==> config.mk <==
export PLATFORM = ihp-sg13g2
export DESIGN_NAME = prm_obstacle_feeder
export DESIGN_NICKNAME = d
export VERILOG_FILES = /design/src/rtl/prm_obstacle_feeder.sv
export SDC_FILE = /design/constraint.sdc
export NUM_CORES = 1
export LEC_CHECK = 0
export BUFFER_PORTS_ARGS = -buffer_cell sg13g2_buf_2
export CORE_ASPECT_RATIO = 0.5
export CORE_MARGIN = 30
export CORE_UTILIZATION = 40
export DETAILED_ROUTE_END_ITERATION = 10
export GPL_TIMING_DRIVEN = 0
export PLACE_DENSITY_LB_ADDON = 0.15
export SYNTH_ARGS = -nofsm -noshare
export SYNTH_HDL_FRONTEND = slang
export SYNTH_SLANG_ARGS = --single-unit
==> constraint.sdc <==
create_clock -name clk -period 4.7 [get_ports clk]
set_input_delay 0.235 -clock clk [delete_from_list [all_inputs] [get_ports clk]]
set_output_delay 0.235 -clock clk [all_outputs]
set_load 0.01 [all_outputs]
==> src/rtl/prm_obstacle_feeder.sv <==
// ---------------------------------------------------------------------------
// prm_obstacle_feeder
//
// Feeds a per-frame stream of obstacle codes to a bank of combinational PRM
// edge checkers. It ORs the returned edge masks into a sticky blocked-edge
// bitmap. At the end of the frame it hands that bitmap, with the number of
// accepted codes, to the roadmap search logic.
//
// Optional feature (macro PRM_FEEDER_POPCNT_EN):
//   Adds res_nblk, the population count of res_blocked. It is registered in
//   the same cycle as res_blocked.
//
// Ports:
//   clk            single clock, rising edge
//   rst            asynchronous, active-high reset
//   obs_valid      obstacle code valid
//   obs_ready      feeder can accept a code (registered)
//   obs_code       obstacle code; bit0 = checker input A, bit14 = input O
//   obs_last       last code of the frame, qualified by obs_valid
//   chk_code       registered code driven to every checker's A..O inputs
//   chk_edge_mask  checker outputs, bit i = edge i, combinational from chk_code
//   res_valid      blocked bitmap valid
//   res_ready      consumer accepts bitmap
//   res_blocked    1 = edge collides with at least one obstacle in the frame
//   res_count      number of codes accepted in the frame (saturating)
//   res_nblk       popcount of res_blocked (only with PRM_FEEDER_POPCNT_EN)
//   state_dbg      current FSM state (0 = RUN, 1 = FLUSH, 2 = OUT)
//
// Handshakes: a transfer happens on a rising edge where valid and ready are
// both high. Once a valid is raised, its payload is held until that transfer
// occurs. Ready may be high without valid and is then ignored.
// ---------------------------------------------------------------------------
module prm_obstacle_feeder #(
  parameter int CODE_W    = 15,
  parameter int NUM_EDGES = 64,
  parameter int CNT_W     = 16
) (
  input  logic                 clk,
  input  logic                 rst,
  input  logic                 obs_valid,
  output logic                 obs_ready,
  input  logic [CODE_W-1:0]    obs_code,
  input  logic                 obs_last,
  output logic [CODE_W-1:0]    chk_code,
  input  logic [NUM_EDGES-1:0] chk_edge_mask,
  output logic                 res_valid,
  input  logic                 res_ready,
  output logic [NUM_EDGES-1:0] res_blocked,
  output logic [CNT_W-1:0]     res_count,
`ifdef PRM_FEEDER_POPCNT_EN
  output logic [$clog2(NUM_EDGES+1)-1:0] res_nblk,
`endif
  output logic [1:0]           state_dbg
);

  typedef enum logic [1:0] {
    S_RUN   = 2'd0,
    S_FLUSH = 2'd1,
    S_OUT   = 2'd2
  } state_t;

  state_t                state, state_next;
  logic                  chk_vld;
  logic [NUM_EDGES-1:0]  acc;
  logic [CNT_W-1:0]      cnt;
  logic                  accept;
  logic [NUM_EDGES-1:0]  cap_mask;
  logic [NUM_EDGES-1:0]  final_blocked;

  assign state_dbg = state;
  assign accept    = obs_valid & obs_ready;
  // The mask on the checker outputs counts only in the cycle after a code
  // was accepted. A held chk_code on idle cycles contributes nothing.
  assign cap_mask      = chk_vld ? chk_edge_mask : '0;
  assign final_blocked = acc | cap_mask;

  // State register
  always_ff @(posedge clk or posedge rst) begin
    if (rst) state <= S_RUN;
    else     state <= state_next;
  end

  // Next-state logic
  always_comb begin
    state_next = state;
    case (state)
      S_RUN:   if (accept && obs_last) state_next = S_FLUSH;
      S_FLUSH: state_next = S_OUT;
      S_OUT:   if (res_ready) state_next = S_RUN;
      default: state_next = S_RUN;
    endcase
  end

  // Datapath. obs_ready is registered from the next state, so it is low
  // throughout reset and rises on the first edge after release.
  always_ff @(posedge clk or posedge rst) begin
    if (rst) begin
      obs_ready   <= 1'b0;
      chk_code    <= '0;
      chk_vld     <= 1'b0;
      acc         <= '0;
      cnt         <= '0;
      res_valid   <= 1'b0;
      res_blocked <= '0;
      res_count   <= '0;
    end else begin
      obs_ready <= (state_next == S_RUN);

      if (state == S_OUT && res_ready) acc <= '0;
      else if (chk_vld)                acc <= final_blocked;

      case (state)
        S_RUN: begin
          if (accept) begin
            chk_code <= obs_code;
            chk_vld  <= 1'b1;
            if (cnt != {CNT_W{1'b1}}) cnt <= cnt + CNT_W'(1);
          end else begin
            chk_vld <= 1'b0;
          end
        end
        S_FLUSH: begin
          res_blocked <= final_blocked;
          res_count   <= cnt;
          res_valid   <= 1'b1;
          chk_vld     <= 1'b0;
        end
        S_OUT: begin
          if (res_ready) begin
            res_valid <= 1'b0;
            cnt       <= '0;
          end
        end
        default: chk_vld <= 1'b0;
      endcase
    end
  end

`ifdef PRM_FEEDER_POPCNT_EN
  localparam int NBLK_W = $clog2(NUM_EDGES+1);

  function automatic logic [NBLK_W-1:0] popcnt(input logic [NUM_EDGES-1:0] v);
    logic [NBLK_W-1:0] s;
    s = '0;
    for (int i = 0; i < NUM_EDGES; i++) s = s + NBLK_W'(v[i]);
    return s;
  endfunction

  // Loaded on the same edge as res_blocked, so it is valid with res_valid
  always_ff @(posedge clk or posedge rst) begin
    if (rst)                  res_nblk <= '0;
    else if (state == S_FLUSH) res_nblk <= popcnt(final_blocked);
  end
`endif

endmodule

==> results.toml, run 1 <==
[status]
outcome = "finished with violations"
violations = "max-fanout violations"

[cells_and_area]
fillers = 1735
stdcell_count = 923
ff_latch_area_sq_mm = 0.008818
drive_gt1_frac = 0.2579
antenna_cells = 0
layout.nets = 997
finish.utilization = 0.5237
multi_input_area_sq_mm = 0.003602
areaGrowthSynthToFinish_pct = 28.91

[yosys]
yosysMostFrequentCell = "dfrbpq_1"
synth.avg_cell_area_sq_um = 20.84
synthMuxAreaShare = 0.04821
synth_seq_area_share = 0.6892
synth_nets = 698
synth_simple_gate_area_share = 0.1167
yosys_register_bits = 180
synth_cell_types = 25
synth_area_leaders = "dfrbpq_1 69%, o21ai_1 5.7%, a21oi_1 4.8%, mux2_1 4.8%, nand2_1 4.7%"
synthesis.area_sq_mm = 0.01280
ys_warn_count = 1
synth_compound_area_frac = 0.1166
synth-xor-area-share = 0
netlist_top_cells_count = "180 x dfrbpq_1, 82 x nand2_1, 80 x o21ai_1"
yosysTopAreaCell = "dfrbpq_1"
synth_cells = 614
yosysTopAreaCellShare = 0.6892
yosys_most_used_dff = "dfrbpq_1"
synth_comb_area_leader = "simple AND/OR/NAND/NOR gates"

[setup_path]
max_stage_delay_ns = 0.21
end_kind = "register"
crit_cells = 8
regToRegEndpoint = "acc[49]"
cp_top_family = "buffers and inverters"
path_max_fanout = 8
ff2ff_setup_slack_ns = 3.08
cp_cell_sequence = "nor2b_1 > and2_1 > buf_1 > buf_1 > buf_1 > buf_1 > buf_1 > nor2_1"
crit_path_end = "acc[49]"
worstRegToRegCells = 8
r2r_start = "state_dbg[1]"
crit_arrival_ns = 1.86
required_ns = 4.94
crit_slowest_cell = "dfrbpq_1"
cp-start-kind = "register"
crit_start = "state_dbg[1]"
crit_top_cell = "buf_1"
path_class = "register to register"
crit_buf_inv = 5

[clocking]
postCtsHoldBufs = 0
cts_sinks = 180
htree_num_levels = 5
ctsResizeCount = 0
numCtsBuffers = 49
clockRootBuffer = "buf_8"
postCtsSetupBuffers = 0
cts_buffer_depth = 3
clk_pin_slew_ns = 0.03
cts_tree = "built"
clk_latency_ns = 0.37

[floorplanning]
fp.dieW_um = 312.9
dieArea_sq_mm = 0.05835
std_cell_rows = 33
taps = 0
die_h_um = 186.5
io_pins = 183
floorplan.initialDensity = 0.4063
core_sq_mm = 0.03149

[sta]
max_slew_margin = 0.8810
hold_viol = 0
fin_crit_ns = 1.618
fin_crit_sh = 0.3442
clock_skew_ns = 0.006014
drv_fanout = 1
setup_viol = 0
hold_ws_ns = 0.02688
fmax_mhz = 618.2
grt_setup_unrepaired = "false"
worst_slew_pin_slew_ns = 0.2984
drv_slew = 0

[detailed_routing]
ant_nets = 0
detail_route.wl_per_cell_um = 33.33
dr.pass1.iters = 5
vias = 5410
drc_errors = 0
drtIter0Drc = 224
drt-total-wl_um = 30760
via_per_inst = 5.861

[grt]
globalRouteOverflowTotal = 0
grt_pass1_wl_um = 44770
grt_pass1_vias = 5853
grt.total_usage = 0.06891
antenna_found_initial = 0
grt_max_degree = 17

[power_and_ir_drop]
powerDensity_mw_per_mm2 = 351.7
static-leakage-power_nw = 1058
ir_drop_uv = 6570

[placed_design]
dp_cells = 862
gp_congestion = 0.4978
hpwl_um = 24310
port_buffers = 182

[min_path]
hp-class = "input port to register"

[run]
maxCapViolations = 0
==> where the power goes <==
part / switching (mW) / internal, mW
registers: 0.176 / 2.98
logic: 0.654 / 0.474
clock network: 0.497 / 1.02
total: 1.33 / 4.47
==> sequential cells by signal, indices dropped and copies added, names as in the netlist <==
name and cells:
cnt 16, res_valid 1, acc 64, state_dbg 2
chk_code 15, res_blocked 64, obs_ready 1, chk_vld 1
res_count 16
==> layout make-up <==
| class | instances | area share |
|---|---|---|
| flip-flops and latches | 180 | 0.5346 |
| clock buffers | 49 | 0.09119 |
| repair buffers | 248 | 0.1291 |
| multi-input cells | 384 | 0.2183 |
| clock inverters | 12 | 0.003960 |
| inverters | 8 | 0.002640 |
| plain buffers | 42 | 0.02013 |
==> how the worst min path moves through the flow <==
| stage | startpoint | to | depth (start not counted) |
|---|---|---|---|
| 2_1_floorplan | acc[26] | acc[26] | 2 |
| 3_5_place_dp | res_blocked[58] | res_blocked[58] | 2 |
| 6_report | obs_last | state_dbg[0] | 2 |
| 5_1_grt | obs_last | state_dbg[0] | 2 |
| 3_3_place_gp | res_blocked[37] | res_blocked[37] | 2 |
| 4_1_cts | obs_last | state_dbg[0] | 2 |
==> per-layer routing <==
metal   wire, um  part of all wire  global-route usage
Metal5         0                 0                   0
Metal4       277            0.0090           0.0008264
Metal3     11520              0.37             0.09549
Metal2     18970              0.62              0.1911
==> cell families after synthesis <==
logic type	after synthesis
AND/OR/NAND/NOR	190
flip-flops	180
AO/OA/AOI/OAI	160
buffers and inverters	50
multiplexers	34
==> layout by cell type, fill, tap and decap left out, drive strengths merged <==
cell type / netlist / routed
buf: 42 / 339
nor2: 73 / 73
nand3: 5 / 5
nand4: 3 / 3
dfrbpq: 180 / 180
nor4: 8 / 8
a21o: 6 / 6
o21ai: 80 / 80
nand2: 82 / 82
a21oi: 69 / 69
nand2b: 4 / 4
a221oi: 1 / 1
inv: 8 / 20
nor2b: 4 / 4
and3: 1 / 1
and4: 1 / 1
and2: 5 / 5
a22oi: 4 / 4
nor3: 4 / 4
mux2: 34 / 34
==> per-stage QoR <==
step                      setup slack, ns  setup TNS (ns)  total power, mW  area (sq um)
after floorplan                     1.200               0            3.749         12800
after global placement           -0.05190          -2.781            4.291         14450
after detailed placement            3.008               0            4.338         14930
after CTS                           3.005               0            5.859         16490
after global routing                2.881               0            6.080         16490
final                               3.082               0            5.800         16490
No activity file was read; power rests on OpenSTA's default activity.
==> run 2, diff against run 1 <==
==> constraint.sdc (replaced) <==
create_clock -name clk -period 1.5 [get_ports clk]
set_input_delay 0.075 -clock clk [delete_from_list [all_inputs] [get_ports clk]]
set_output_delay 0.075 -clock clk [all_outputs]
set_load 0.01 [all_outputs]
==> results.toml, run 2 (synthesis gave the netlist of run 1 again) <==
[detailed_routing]
detail_route.wl_per_cell_um = 31.51
via_per_inst = 5.632
drtIter0Drc = 186
drc_errors = 0
drt-total-wl_um = 31610
ant_nets = 0
vias = 5649
dr.pass1.iters = 4

[placed_design]
hpwl_um = 24210
gp_congestion = 0.5114
port_buffers = 182
dp_slack_ns = -0.2463

[cells_and_area]
areaGrowthSynthToFinish_pct = 39.51
reg_top3 = "acc x64, res_blocked x64"
final_cell_mix = "194 x buf_2, 180 x dfrbpq_1, 92 x buf_1"
drive_gt1_frac = 0.2512
layout.nets = 1077
antenna_cells = 0
mostFrequentLayoutCell = "buf_2"
finish.utilization = 0.5668

[sta]
drv_slew = 0
clock_skew_ns = 0.005875
max_slew_margin = 0.8819
fin_crit_ns = 1.401
hold_viol = 0
fmax_mhz = 713.7
worst_slew_pin_slew_ns = 0.2961
setup_ws_ns = 0.09881
fin_crit_sh = 0.9341
setup_viol = 0
drv_fanout = 1

[power_and_ir_drop]
ir_drop_uv = 14740
powerDensity_mw_per_mm2 = 1028
static-leakage-power_nw = 1003

[setup_path]
max_stage_delay_ns = 0.22
cp_cell_sequence = "nor2b_2 > and2_1 > buf_1 > buf_1 > buf_2 > buf_1 > buf_2 > nor2_1"
crit_slowest_cell = "dfrbpq_1"
path_max_fanout = 8
path_class = "register to register"
end_kind = "register"
cp-start-kind = "register"
crit_top_cell = "buf_1"
crit_arrival_ns = 1.65
ff2ff_setup_slack_ns = 0.1
required_ns = 1.75

[status]
outcome = "finished with violations"
violations = "max-fanout violations"

[floorplanning]
taps = 0
dieArea_sq_mm = 0.05835
floorplan.initialDensity = 0.4063
die_h_um = 186.5
core_sq_mm = 0.03149
std_cell_rows = 33
io_pins = 183
fp.dieW_um = 312.9

[min_path]
hp-class = "input port to async pin"

[clocking]
postCtsSetupBuffers = 0
clockRootBuffer = "buf_8"
clk_pin_slew_ns = 0.03
cts_buffer_depth = 3
numCtsBuffers = 49
cts_tree = "built"
htree_num_levels = 5
cts_sinks = 180
clk_latency_ns = 0.37

[grt]
globalRouteOverflowTotal = 0
antenna_found_initial = 0
grt.total_usage = 0.07034
grt_max_degree = 17
grt_pass1_wl_um = 46180
grt_pass1_vias = 6243

[run]
maxCapViolations = 0
==> run 2: cell count changes in the layout (fill, tap and decap cells not counted), sizes merged <==
cell,change
buf,-1
dlygate4sd3,+81
==> run 2: final timing paths <==
path,from,to,cells past startpoint
min in group clk,obs_valid,cnt[2],6
setup / recovery,state_dbg[1],acc[10],8
hold reg to reg,res_blocked[49],res_blocked[49],2
setup reg to reg,state_dbg[1],acc[10],8
hold / removal,rst,state_dbg[1],4
max in group asynchronous,rst,acc[46],6
==> run 2: power breakdown <==
group | total [mW] | switching, mW | internal, mW
combinational | 3.73 | 2.11 | 1.62
clock | 4.74 | 1.55 | 3.19
sequential | 9.89 | 0.549 | 9.34
==> run 2: routing by layer <==
metal	vias to the layer above	track usage	share of wire	wire (um)
Metal3	30	0.09942	0.38	12020
Metal4	2	0	0.0032	100
Metal5	-	0	0.00022	7
Metal1	3008	-	-	-
Metal2	2609	0.1934	0.62	19480
==> run 2: critical path, delay by kind of cell, from the launching register on <==
kind / cells / cell delay [ns]
flops: 1 / 0.22
simple gates: 3 / 0.34
buf+inv: 5 / 0.72
==> run 2: cell type report <==
cell class | instances | area [sq um]
Sequential cell | 180 | 8818
Fill cell | 1642 | 13640
Multi-Input combinational cell | 384 | 3611
Timing Repair Buffer | 329 | 3478
Inverter | 8 | 48.99
Clock buffer | 49 | 1504
Clock inverter | 12 | 65.32
Buffer | 41 | 324.8
==> run 2: what timing repair did <==
| action | 4_1_cts | 5_1_grt |
|---|---|---|
| endpoints found under the setup margin | 88 | 88 |
| resized for setup | 10 | 4 |
| hold buffers | 81 | 0 |
| pin swaps | 0 | 0 |
| endpoints found under the hold margin | 147 | 0 |
==> run 2: metrics by stage <==
| step | instance area, sq um | total power, mW | hold WS [ns] | cells | setup TNS [ns] |
|---|---|---|---|---|---|
| floorplan | 12800 | 11.68 | 0.1566 | 614 | 0 |
| global placement | 14450 | 13.35 | 0.2413 | 796 | -1.160 |
| detailed placement | 14930 | 13.60 | 0.2439 | 862 | -8.232 |
| CTS | 17840 | 18.50 | 0.1863 | 1003 | 0 |
| global route | 17850 | 19.21 | 0.2056 | 1003 | -0.02531 |
| finish | 17850 | 18.36 | 0.2048 | 1003 | 0 |
==> run 3, diff against run 2 <==
--- a/config.mk
+++ b/config.mk
@@ -10,7 +10,6 @@
 export CORE_MARGIN = 30
 export CORE_UTILIZATION = 40
 export DETAILED_ROUTE_END_ITERATION = 10
-export GPL_TIMING_DRIVEN = 0
 export PLACE_DENSITY_LB_ADDON = 0.15
 export SYNTH_ARGS = -nofsm -noshare
 export SYNTH_HDL_FRONTEND = slang
==> results.toml, run 3 (synthesis gave the netlist of run 1 again) <==
[detailed_routing]
drtIter0Drc = 213
vias = 5573
detail_route.wl_per_cell_um = 29.23
via_per_inst = 5.618
ant_nets = 0
drt-total-wl_um = 28990
drc_errors = 0
dr.pass1.iters = 4

[cells_and_area]
areaGrowthSynthToFinish_pct = 39.59
reg_top3 = "acc x64, res_blocked x64"
mostFrequentLayoutCell = "buf_2"
drive_gt1_frac = 0.2571
final_cell_mix = "194 x buf_2, 180 x dfrbpq_1, 82 x nand2_1"
fillers = 1632
antenna_cells = 0
layout.nets = 1066

[floorplanning]
taps = 0
std_cell_rows = 33
die_h_um = 186.5
floorplan.initialDensity = 0.4063
core_sq_mm = 0.03149
io_pins = 183
dieArea_sq_mm = 0.05835
fp.dieW_um = 312.9

[sta]
setup_ws_ns = 0.2362
drv_slew = 0
clock_skew_ns = 0.004501
drv_fanout = 1
worst_slew_pin_slew_ns = 0.3247
grt_setup_unrepaired = "false"
fin_crit_ns = 1.264
fmax_mhz = 791.3
setup_viol = 0
finalSetupTns_ns = 0
fin_crit_sh = 0.8425
max_slew_margin = 0.8705
hold_viol = 0

[grt]
grt_max_degree = 17
grt_pass1_vias = 6106
grt_pass1_wl_um = 43550
globalRouteOverflowTotal = 0
grt.total_usage = 0.06528
antenna_found_initial = 0

[clocking]
cts_tree = "built"
clk_pin_slew_ns = 0.03
cts_sinks = 180
clockRootBuffer = "buf_8"
clk_latency_ns = 0.37
postCtsSetupBuffers = 0
cts_buffer_depth = 3
numCtsBuffers = 49
htree_num_levels = 5

[run]
maxCapViolations = 0

[placed_design]
gp_congestion = 0.5118
dp_slack_ns = 0.2481
hpwl_um = 22160
port_buffers = 182

[power_and_ir_drop]
ir_drop_uv = 15250
internal-power_mw = 14.18
clockPowerShare = 0.260
p_seq_frac = 0.543
combinationalPowerShare = 0.197
power_switching_mw = 4.106
powerDensity_mw_per_mm2 = 1024
p_sw_frac = 0.2246
static-leakage-power_nw = 1007

[setup_path]
crit_arrival_ns = 1.52
path_max_fanout = 6
cp-start-kind = "register"
path_class = "register to register"
worstRegToRegCells = 5
end_kind = "register"
required_ns = 1.75

[status]
outcome = "finished with violations"
violations = "max-fanout violations"

[min_path]
hp-class = "input port to async pin"
-- run 3: cell count changes in the layout (fill, tap and decap cells not counted), sizes merged --
cell  before  now
buf      338  327
-- run 3: path summary, 6_finish.rpt --
| path | start | end | slack (ns) |
|---|---|---|---|
| worst max register to register | cnt[11] | cnt[3] | 0.24 |
| worst max-delay path | cnt[11] | cnt[3] | 0.24 |
| min in group clk | obs_valid | cnt[2] | 0.16 |
| worst min-delay path | rst | res_blocked[7] | 0.03 |
| max in group asynchronous | rst | res_blocked[31] | 1.04 |
| worst min register to register | res_blocked[29] | res_blocked[29] | 0.28 |
-- run 3: critical path, cell delays in order, from the launching register on --
cell and delay [ns]:
dfrbpq_1 0.21, nand4_1 0.20, nor4_2 0.31, nor2_1 0.19
o21ai_1 0.12, mux2_1 0.12
-- run 3: routing by layer --
layer	vias up	track usage	wire, um
Metal5	-	0	0
Metal4	0	0.0003757	396
Metal3	46	0.09422	11090
Metal2	2541	0.1766	17500
Metal1	2986	-	-
-- run 3: final cells by class --
class	count	area, sq um	share of cell area
Clock inverter	12	65.32	0.003657
Timing Repair Buffer	359	3823	0.2140
Clock buffer	49	1504	0.08421
Sequential cell	180	8818	0.4937
Multi-Input combinational cell	384	3602	0.2016
Inverter	8	48.99	0.002743
-- run 3: power by group through the flow --
stage	combinational, mW	clock, mW	sequential (mW)
after detailed placement	3.57	0	9.99
after global placement	3.52	0	9.96
after global routing	4.08	5.03	10.1
final	3.61	4.75	9.93
after floorplan	1.59	0	10.1
after CTS	3.71	4.83	9.94
-- run 3: through the flow --
stage	power [mW]	util	cell area [sq um]	instances	hold slack, ns
floorplan	11.68	-	12800	614	0.1566
global placement	13.48	0.4753	14970	850	0.2423
detailed placement	13.56	0.4753	14970	850	0.2464
CTS	18.48	0.5671	17860	992	0.03039
global route	19.18	0.5671	17860	992	0.01991
finish	18.28	0.5671	17860	992	0.03364
-- run 3: timing repair --
item | in CTS | in global routing
gates resized for setup | 0 | 0
hold endpoints to repair | 147 | 0
hold buffers | 81 | 0
